--- src/rtl/his_frame_scheduler.sv ---
// his_frame_scheduler: ping-pong histogram bank sequencer that clears the write bank, accumulates
// TDC samples into it and hands each finished bank to the peak finder.
module his_frame_scheduler #(
   parameter int BIN_W     = 10,
   parameter int DATA_NUM  = 2,
   parameter int PIX_NUM   = 200,
   parameter int ACQ_NUM   = 33333,
   parameter int CLR_DEPTH = 1024,
   localparam int PIX_W    = $clog2(PIX_NUM),
   localparam int CLR_AW   = $clog2(CLR_DEPTH)
) (
   input  logic              clk,
   input  logic              res,
   input  logic              in_valid,
   input  logic [BIN_W-1:0]  in_bin,
   output logic              in_ready,
   output logic              wr_en,
   output logic [PIX_W-1:0]  wr_pix,
   output logic [BIN_W-1:0]  wr_bin,
   output logic              wr_bank,
   output logic              clr_en,
   output logic [CLR_AW-1:0] clr_addr,
   output logic              frame_done,
   output logic              rd_bank,
   output logic              rd_busy,
   input  logic              rd_ack
);
   localparam int INP_W = DATA_NUM > 1 ? $clog2(DATA_NUM) : 1;
   localparam int ACQ_W = ACQ_NUM > 1 ? $clog2(ACQ_NUM) : 1;
   typedef enum logic [1:0] {CLEAR, ACCUM, HANDOFF} state_t;
   state_t state, state_nx;
   logic armed, hs, inp_last, pix_last, acq_last, clr_last;
   logic [INP_W-1:0]  inp_cnt;
   logic [PIX_W-1:0]  pix_cnt;
   logic [ACQ_W-1:0]  acq_cnt;
   logic [CLR_AW-1:0] clr_cnt;
   assign inp_last = inp_cnt == INP_W'(DATA_NUM - 1);
   assign pix_last = pix_cnt == PIX_W'(PIX_NUM - 1);
   assign acq_last = acq_cnt == ACQ_W'(ACQ_NUM - 1);
   assign clr_last = clr_cnt == CLR_AW'(CLR_DEPTH - 1);
   assign hs       = in_valid && in_ready;
   assign clr_addr = clr_cnt;
   always_ff @(posedge clk or negedge res)
      if (!res) state <= CLEAR;
      else      state <= state_nx;
   // armed keeps clr_en low while reset is held, since CLEAR is also the reset state
   always_comb begin
      state_nx   = state;
      in_ready   = 1'b0;
      clr_en     = 1'b0;
      frame_done = 1'b0;
      case (state)
         CLEAR: begin
            clr_en = armed;
            if (armed && clr_last) state_nx = ACCUM;
         end
         ACCUM: begin
            in_ready = 1'b1;
            if (in_valid && inp_last && pix_last && acq_last) state_nx = HANDOFF;
         end
         HANDOFF: begin
            frame_done = !rd_busy || rd_ack;
            if (frame_done) state_nx = CLEAR;
         end
         default: state_nx = CLEAR;
      endcase
   end
   always_ff @(posedge clk or negedge res)
      if (!res) begin
         armed   <= 1'b0;
         clr_cnt <= '0;
         inp_cnt <= '0;
         pix_cnt <= '0;
         acq_cnt <= '0;
         wr_en   <= 1'b0;
         wr_pix  <= '0;
         wr_bin  <= '0;
         wr_bank <= 1'b0;
         rd_bank <= 1'b0;
         rd_busy <= 1'b0;
      end else begin
         armed <= 1'b1;
         if (clr_en) clr_cnt <= clr_last ? '0 : clr_cnt + 1'b1;
         wr_en <= hs;
         if (hs) begin
            wr_pix  <= pix_cnt;
            wr_bin  <= in_bin;
            inp_cnt <= inp_last ? '0 : inp_cnt + 1'b1;
            if (inp_last) pix_cnt <= pix_last ? '0 : pix_cnt + 1'b1;
            if (inp_last && pix_last) acq_cnt <= acq_last ? '0 : acq_cnt + 1'b1;
         end
         if (frame_done) begin
            rd_bank <= wr_bank;
            wr_bank <= ~wr_bank;
         end
         rd_busy <= frame_done || (rd_busy && !rd_ack);
      end
endmodule

--- config.mk ---
export PLATFORM = asap7
export DESIGN_NAME = his_frame_scheduler
export DESIGN_NICKNAME = d
export VERILOG_FILES = /design/src/rtl/his_frame_scheduler.sv
export SDC_FILE = /design/constraint.sdc
export NUM_CORES = 1
export LEC_CHECK = 0
export BUFFER_PORTS_ARGS = -buffer_cell BUFx2_ASAP7_75t_R
export CAP_MARGIN = 30
export CORE_MARGIN = 1
export CORE_UTILIZATION = 40
export CORNER = BC
export DETAILED_ROUTE_END_ITERATION = 8
export PLACE_DENSITY_LB_ADDON = 0.05
export SLEW_MARGIN = 20
export SYNTH_ARGS = -nofsm -noshare
export SYNTH_HDL_FRONTEND = slang
export SYNTH_SLANG_ARGS = --single-unit
--- constraint.sdc ---
# times in ps, capacitances in fF
create_clock -name clk -period 270 [get_ports clk]
set_input_delay 54 -clock clk [delete_from_list [all_inputs] [get_ports clk]]
set_output_delay 54 -clock clk [all_outputs]
set_load 5 [all_outputs]
==> out/metrics.cfg, run 1 <==
[worst_setup_path]
cp_data_required_time_ps = 301
critPathLaunchType = register
worstRegToRegCells = 5
regToRegStartpoint = pix_cnt[2]$_DFFE_PN0P_
crit_start = pix_cnt[2]$_DFFE_PN0P_
cp_data_arrival_time_ps = 269
timing.rr.end = acq_cnt[6]$_DFFE_PN0P_
reg2reg_slack_ps = 32
path_class = register to register
cp_max_fo = 12
end_kind = register

[die]
ios = 49
core-area_um2 = 102
fp.dieH_um = 12.3
die_x_um = 12.3
die_area_um2 = 150
rows = 37
start_util_pct = 41.2

[synthesis]
post-synth-top-count-cell = DFFASRHQNx1
synth_top_cells_by_count = DFFASRHQNx1, INVx1, AND2x2, AO21x1, NAND2x1
synth_seq_cells = 60
synth_flop_cell = DFFASRHQNx1
synthArstFlopShare_pct = 100
syn_area_per_cell_um2 = 0.157
yosysTopAreaCell = DFFASRHQNx1
ys_seq_area_share_pct = 54.1
synth_warnings = 1
syn_area_um2 = 42.0
synthTopCellsByArea = DFFASRHQNx1, XNOR2x2, XOR2x2
yosysTopAreaCellShare_pct = 54.1
synth_cell_types = 27
synthCells = 268

[global_routing]
grt_pass1_vias = 2452
grt_pass1_wl_um = 1170
grt_max_degree = 61
grt.total_usage_pct = 6.12
gr-total-overflow = 0

[route]
drt-initial-drc-count = 33
drt_first_pass_iters = 3
avgViaCountPerCell = 5.96
ant_nets = 0
dr_total_vias = 2753
drc = 0
routed_wl_um = 732
wl_per_cell_um = 1.58

[cells_and_area]
syn2layout_area_growth_pct = 22.8
antennaDiodeCount = 0
nets = 399
layout-drive-gt1-share_pct = 34.5
nFillCells = 559

[sta]
fin_setup_tns_ps = 0
hold_viol = 0
fmax_ghz = 4.20
rsz0062_at_grt = no
final_max_slew_viol_count = 0
slew_headroom_pct = 53.0
period_needed_ps = 238
finalSetupViolations = 0
worst_slew_pin_slew_ps = 150
fin_skew_ps = 3.47
period_share_pct = 88.2

[clock_network]
cts_buffers = 9
postCtsSetupBuffers = 0
cts-root-buf = BUFx2
cts_resized = 0
cts_hold_buf = 0
cts.sinks = 60
clockBufferDepth = 2
clk_latency_ps = 44
cts_tree = built
clkSlewWorstSetupHoldPaths_ps = 22
cts_max_level = 3

[worst_hold_path]
hold_depth = 3
hold_path_class = input port to register
whs_endpoint = rd_busy$_DFF_PN0_
hold_start = rd_ack

[power_and_ir_drop]
p_per_area_nw_per_um2 = 14300
power_uw = 737
vdd_ir_drop_max_v = 0.00820
leakagePower_uw = 0.0244

[run]
cap_viol_max_count = 0

[place]
finalWeightedCongestion = 0.541
hpwl_um = 522
portBuffers = 48

[run_status]
status = complete, no violations

## cells in the final DEF, fill, tap and decap left out, types with 5 or more instances in the layout
cell type	netlist	routed
TIEHIx1	1	61
DFFASRHQNx1	60	60
BUFx2	6	57
INVx1	43	43
AND2x2	19	19
AO21x1	14	14
NAND2x1	14	14
OR3x1	13	13
OR4x1	12	12
XOR2x2	12	12
XNOR2x2	12	12
OA21x2	11	11
NOR2x1	8	8
OR2x2	8	8
OR5x1	7	7
OAI21x1	6	6
BUFx3	1	6
AND4x1	5	5
## layer usage
metal / routed length, µm / share of wire, % / GRT usage (%)
M2: 314 / 43 / 14.9
M3: 332 / 45 / 10.6
M4: 56 / 7.7 / 2.27
M5: 28 / 3.8 / 2.65
M6: 0 / 0 / 0
M7: 0 / 0 / 0
## critical path: stages, from the launching register on
cell	delay (ps)
DFFASRHQNx1	57
OR4x1	33
OR4x1	38
OR2x2	35
OR4x1	33
XOR2x2	26
## metrics by stage
| step | hold WS [ps] | util, % | std cells | worst slack [ps] | cell area [µm²] |
|---|---|---|---|---|---|
| 2_1_floorplan | 37.1 | - | 328 | 40.6 | 44.7 |
| 3_3_place_gp | 47.5 | 49.2 | 448 | 39.9 | 50.2 |
| 3_5_place_dp | 47.8 | 49.2 | 448 | 38.8 | 50.2 |
| 4_1_cts | 28.3 | 50.6 | 462 | 34.4 | 51.6 |
| 5_1_grt | 27.4 | 50.6 | 462 | 28.8 | 51.6 |
| 6_report | 30.0 | 50.6 | 462 | 31.9 | 51.6 |
## how the worst max path moves through the flow
stage	end	cells past startpoint
2_1_floorplan	acq_cnt[14]$_DFFE_PN0P_	6
3_3_place_gp	acq_cnt[6]$_DFFE_PN0P_	5
3_5_place_dp	acq_cnt[6]$_DFFE_PN0P_	5
4_1_cts	acq_cnt[6]$_DFFE_PN0P_	5
5_1_grt	acq_cnt[6]$_DFFE_PN0P_	5
6_report	acq_cnt[6]$_DFFE_PN0P_	5
## final cells by class
cell class / instances / area [µm²] / share of cell area (%)
Timing Repair Buffer: 54 / 4.02 / 7.80
Sequential cell: 60 / 22.7 / 44.1
Multi-Input combinational cell: 156 / 16.7 / 32.4
Inverter: 43 / 1.88 / 3.65
Tap cell: 74 / 2.16 / 4.18
Clock buffer: 13 / 1.36 / 2.63
Tie cell: 61 / 2.67 / 5.17
Clock inverter: 1 / 0.0729 / 0.141
## cells by family after synthesis
group                  synth area share [%]
AO/OA/AOI/OAI                          8.78
XOR/XNOR                               9.16
buffers and inverters                  6.07
flip-flops                             54.1
other                                 0.104
AND/OR/NAND/NOR                        21.8
## flip-flops by register name (all words and copies together), names as in the netlist
signal,cells
acq_cnt,16
clr_addr,10
wr_bin,10
pix_cnt,8
wr_pix,8
state,2
armed,1
inp_cnt,1
rd_bank,1
rd_busy,1
wr_bank,1
wr_en,1
## report_power, final
| part | internal [µW] | switching [µW] |
|---|---|---|
| Clock | 112 | 116 |
| Sequential | 294 | 34.4 |
| Combinational | 82.2 | 98.4 |
| Total | 488 | 249 |
Note: power is estimated with default switching activity, not from simulation.
==> inputs of run 2 (changes only) <==
BUFFER_PORTS_ARGS = default   (was -buffer_cell BUFx2_ASAP7_75t_R)
CORE_ASPECT_RATIO = 1.2   (was default)
CORE_UTILIZATION = 45   (was 40)
DONT_BUFFER_PORTS = 1   (was default)
==> out/metrics.cfg, run 2 (synthesized netlist as in run 1, its figures left out) <==
[run_status]
status = complete, no violations

[clock_network]
cts_max_level = 3
cts_tree = built
clkSlewWorstSetupHoldPaths_ps = 23
clk_latency_ps = 45
cts-root-buf = BUFx2
postCtsSetupBuffers = 0
cts_hold_buf = 1
clockBufferDepth = 2
cts.sinks = 60
cts_buffers = 9
cts_resized = 0

[place]
place_area_um2 = 46.5
hpwl_um = 498
portBuffers = 0
finalWeightedCongestion = 0.535

[worst_setup_path]
cp_data_required_time_ps = 302
critPathLaunchType = register
cp_max_fo = 6
end_kind = register
cp_data_arrival_time_ps = 269
path_class = register to register

[route]
drt-initial-drc-count = 50
ant_nets = 0
wl_per_cell_um = 1.68
wl_m3_um = 332
drt_first_pass_iters = 4
drt-m2-wl_um = 267
drc = 0
wl_m4_um = 71
avgViaCountPerCell = 6.11
routed_wl_um = 700
dr_total_vias = 2540

[die]
die_area_um2 = 136
fp.dieH_um = 12.6
die_x_um = 10.8
start_util_pct = 46.8
core-area_um2 = 89.8
ios = 49
rows = 38

[cells_and_area]
largest_reg_flops = 16
mostFrequentLayoutCell = TIEHIx1
nets = 349
fin_area_um2 = 48.1
fin_util_pct = 53.6
final_cell_mix = TIEHIx1, DFFASRHQNx1, INVx1, AND2x2
syn2layout_area_growth_pct = 14.4
antennaDiodeCount = 0
top_register = acq_cnt
layout-drive-gt1-share_pct = 25.3

[power_and_ir_drop]
p_per_area_nw_per_um2 = 14800
vdd_ir_drop_max_v = 0.00578
power_uw = 712
leakagePower_uw = 0.0219

[global_routing]
grt_pass1_vias = 2341
grt.total_usage_pct = 6.57
gr-total-overflow = 0
top_usage_layer = M2
grt_pass1_wl_um = 1140
use_m4_pct = 2.44
m2_usage_pct = 15.0
grt_max_degree = 61
grt_util_m3_pct = 12.4

[sta]
rsz0062_at_grt = no
slew_headroom_pct = 40.5
fin_skew_ps = 3.73
finalSetupViolations = 0
worst_slew_pin_slew_ps = 190
period_share_pct = 87.8
fmax_ghz = 4.22
final_max_slew_viol_count = 0
hold-worst-slack_ps = 15.1
period_needed_ps = 237
hold_viol = 0
fin_setup_tns_ps = 0

[run]
cap_viol_max_count = 0

[worst_hold_path]
hold_path_class = input port to register

==> run 2: changes by cell type in the layout (fill, tap and decap cells not counted) <==
cell    previous run  this run
BUFx12             0         1
BUFx3              6         3
BUFx2             57        11
INVx3              1         3
BUFx8              4         2
==> run 2: worst paths after layout <==
path	startpoint	endpoint	slack (ps)	cells past startpoint
worst min register to register	acq_cnt[0]$_DFFE_PN0P_	acq_cnt[0]$_DFFE_PN0P_	50	1
min in group asynchronous	res	pix_cnt[4]$_DFFE_PN0P_	47	1
max in group asynchronous	res	clr_addr[1]$_DFFE_PN0P_	188	1
worst min-delay path	rd_ack	rd_busy$_DFF_PN0_	15	2
worst max register to register	acq_cnt[0]$_DFFE_PN0P_	acq_cnt[12]$_DFFE_PN0P_	33	5
worst max-delay path	acq_cnt[0]$_DFFE_PN0P_	acq_cnt[12]$_DFFE_PN0P_	33	5
==> run 2: power by group <==
part	leakage, µW	internal [µW]	switching [µW]
clock	0.00111	112	123
sequential	0.00684	294	34.8
combinational	0.0139	57.5	90.7
==> run 2: cell type report <==
class / instances / area (µm²)
clock buffer: 13 / 1.31
clock inverter: 3 / 0.219
fill: 492 / 41.7
inverter: 43 / 1.88
multi-input combinational: 156 / 16.7
sequential: 60 / 22.7
tap: 76 / 2.22
tie: 61 / 2.67
timing repair buffer: 4 / 0.335
==> run 2: layer usage <==
metal	part of all wire, %	vias to the layer above
M7	0	-
M6	0	0
M5	4.0	0
M4	10	39
M3	47	137
M2	38	1413
M1	-	951
==> run 2: stage by stage <==
| stage | setup WS [ps] | instances |
|---|---|---|
| 3_5_place_dp | 37.1 | 399 |
| 6_report | 32.9 | 416 |
| 4_1_cts | 34.2 | 416 |
| 2_1_floorplan | 40.6 | 328 |
| 5_1_grt | 27.5 | 416 |
| 3_3_place_gp | 40.7 | 399 |
==> run 2: worst max-delay path, cell delays in order (launching register included) <==
cell         delay (ps)
DFFASRHQNx1          60
OR4x1                38
OR4x2                41
OR2x2                24
OR5x1                34
XOR2x2               25
==> inputs of run 3 (changes only) <==
ABC_AREA = 1   (was default)
==> out/metrics.cfg, run 3 <==
[worst_setup_path]
cp_data_arrival_time_ps = 165
cp_max_fo = 8
crit_buf_inv = 0
critical_path_cell_count = 2
end_kind = primary output
timing.rr.end = acq_cnt[10]$_DFFE_PN0P_
critPathLaunchType = register
cpMaxStageDelayCell = DFFASRHQNx1
crit_start = state[1]$_DFFE_PN0P_
reg2reg_slack_ps = 56
crit_family = flip-flops
worstRegToRegCells = 7
cpPeakStageDelay_ps = 60
regToRegStartpoint = state[1]$_DFFE_PN0P_
path_class = register to primary output
cp_data_required_time_ps = 216
crit_chain = NAND2x1 > NOR2x2
crit_end = clr_en

[sta]
fin_skew_ps = 2.51
fin_setup_tns_ps = 0
finalSetupViolations = 0
finalWorstSetupSlack_ps = 50.8
worst_slew_pin_slew_ps = 220
slew_headroom_pct = 31.2
final_max_slew_viol_count = 0
rsz0062_at_grt = no
hold_viol = 0
fmax_ghz = 4.56
period_share_pct = 81.2
period_needed_ps = 219
hold-worst-slack_ps = 7.40

[clock_network]
clockBufferDepth = 2
cts_tree = built
clkSlewWorstSetupHoldPaths_ps = 16
cts_buffers = 9
cts-root-buf = BUFx4
clk_latency_ps = 46
postCtsSetupBuffers = 0
cts_max_level = 3
cts.sinks = 60
cts_resized = 0

[synthesis]
synth_flop_cell = DFFASRHQNx1
synth_seq_cells = 60
post-synth-top-count-cell = INVx1
yosysTopAreaCellShare_pct = 44.4
synth_cell_types = 37
synthArstFlopShare_pct = 100
ys_seq_area_share_pct = 44.4
synth_warnings = 1
synthTopCellsByArea = DFFASRHQNx1, NOR2x1, NAND2x1
syn_area_um2 = 51.2
synth_top_cells_by_count = INVx1, DFFASRHQNx1, NOR2x1, NAND2x1, AO21x1
synthCells = 366
yosysTopAreaCell = DFFASRHQNx1
syn_area_per_cell_um2 = 0.140

[route]
drt_first_pass_iters = 3
ant_nets = 0
avgViaCountPerCell = 5.82
drt-m2-wl_um = 313
wl_m4_um = 61
dr_total_vias = 3024
drc = 0
wl_per_cell_um = 1.58
wl_m3_um = 416
routed_wl_um = 820
drt-initial-drc-count = 54

[power_and_ir_drop]
leakagePower_uw = 0.0278
vdd_ir_drop_max_v = 0.00655
comb_power_share_pct = 29.5
netSwitchingPower_uw = 365
p_seq_share_pct = 40.5
p_int_uw = 623
clockPowerShare_pct = 30.0
p_per_area_nw_per_um2 = 17200
sw_frac_of_total_pct = 36.9

[place]
portBuffers = 0
place_area_um2 = 55.4
finalWeightedCongestion = 0.535
dp_slack_ps = 59.1
hpwl_um = 604

[die]
rows = 42
die_x_um = 11.7
start_util_pct = 46.7
ios = 49
die_area_um2 = 161
fp.dieH_um = 13.7
core-area_um2 = 110

[global_routing]
grt_max_degree = 61
grt.total_usage_pct = 6.59
grt_pass1_vias = 2864
gr-total-overflow = 0
grt_pass1_wl_um = 1350

[cells_and_area]
antennaDiodeCount = 0
top_register = acq_cnt
nFillCells = 614
fin_area_um2 = 57.5
nets = 445
multi_input_area_um2 = 24.3
fin_util_pct = 52.5
layout-drive-gt1-share_pct = 16.7
syn2layout_area_growth_pct = 12.4
regArea_um2 = 22.7
largest_reg_flops = 16
final_cell_mix = INVx1, TIEHIx1, DFFASRHQNx1, NOR2x1, NAND2x1

[worst_hold_path]
hold_start = in_bin[0]
hold_path_class = input port to register

[run_status]
status = complete, no violations

[run]
cap_viol_max_count = 0

[run 3: cell types whose count changed in the layout (fill, tap and decap cells not counted), sizes merged, moves of 7 or more]
cell,previous run,this run
NOR2,8,56
NAND2,14,46
INV,46,68
AO21,14,29
OR3,13,2
XNOR2,12,1
AND3,4,14
OR4,13,3
OAI21,6,15
NAND3,1,9
OA21,11,3
OR2,8,1
OR5,7,0
[run 3: logic make-up after synthesis]
| logic type | after synthesis | share of synthesized area (%) |
|---|---|---|
| xor+xnor | 19 | 5.98 |
| flops | 60 | 44.4 |
| other cells | 1 | 0.0855 |
| simple gates | 156 | 30.6 |
| compound gates | 55 | 10.9 |
| buf+inv | 75 | 7.98 |
[run 3: how the worst min path moves through the flow]
stage,endpoint,slack (ps),cells after the start
after floorplan,acq_cnt[0]$_DFFE_PN0P_,37,0
after global placement,acq_cnt[11]$_DFFE_PN0P_,41,0
after detailed placement,clr_addr[6]$_DFFE_PN0P_,43,1
final,wr_bin[0]$_DFFE_PN0P_,7,1
after global routing,wr_bin[0]$_DFFE_PN0P_,4,1
after CTS,wr_bin[0]$_DFFE_PN0P_,6,1
[run 3: per-layer routing]
metal / global-route usage [%] / part of all wire [%] / up-vias
M6: 0 / 0 / 0
M2: 14.1 / 38 / 1704
M5: 2.09 / 3.4 / 0
M7: 0 / 0 / -
M4: 2.96 / 7.4 / 31
M3: 13.2 / 51 / 91
M1: - / - / 1198
[run 3: cell type report]
type	instances	area share, %
clock buffer	14	3.14
clock inverter	2	0.279
inverter	66	5.35
multi-input combinational	230	42.3
sequential	60	39.6
tap	84	4.26
tie	61	4.64
timing repair buffer	3	0.507
[run 3: worst reg2reg max path, delay by kind of cell, from the launching register on]
family	cells	stage delay, ps
buffers and inverters	2	40
and+or+nand+nor	5	100
DFF	1	60
[run 3: repair_timing]
item / 4_1_cts / 5_1_grt
hold buffers: 2 / 0
hold endpoints to repair: 61 / 0
setup endpoints to repair: 0 / 0
[run 3: through the flow]
step	total power, µW	instances
6_report	988	520
5_1_grt	1020	520
4_1_cts	995	520
3_5_place_dp	692	502
3_3_place_gp	691	502
2_1_floorplan	670	426
[run 3: power by group through the flow]
stage | registers [µW] | clock network (µW) | logic (µW)
2_1_floorplan | 402 | 0 | 268
3_3_place_gp | 406 | 0 | 285
3_5_place_dp | 407 | 0 | 285
4_1_cts | 401 | 300 | 294
5_1_grt | 404 | 313 | 306
6_report | 400 | 296 | 291
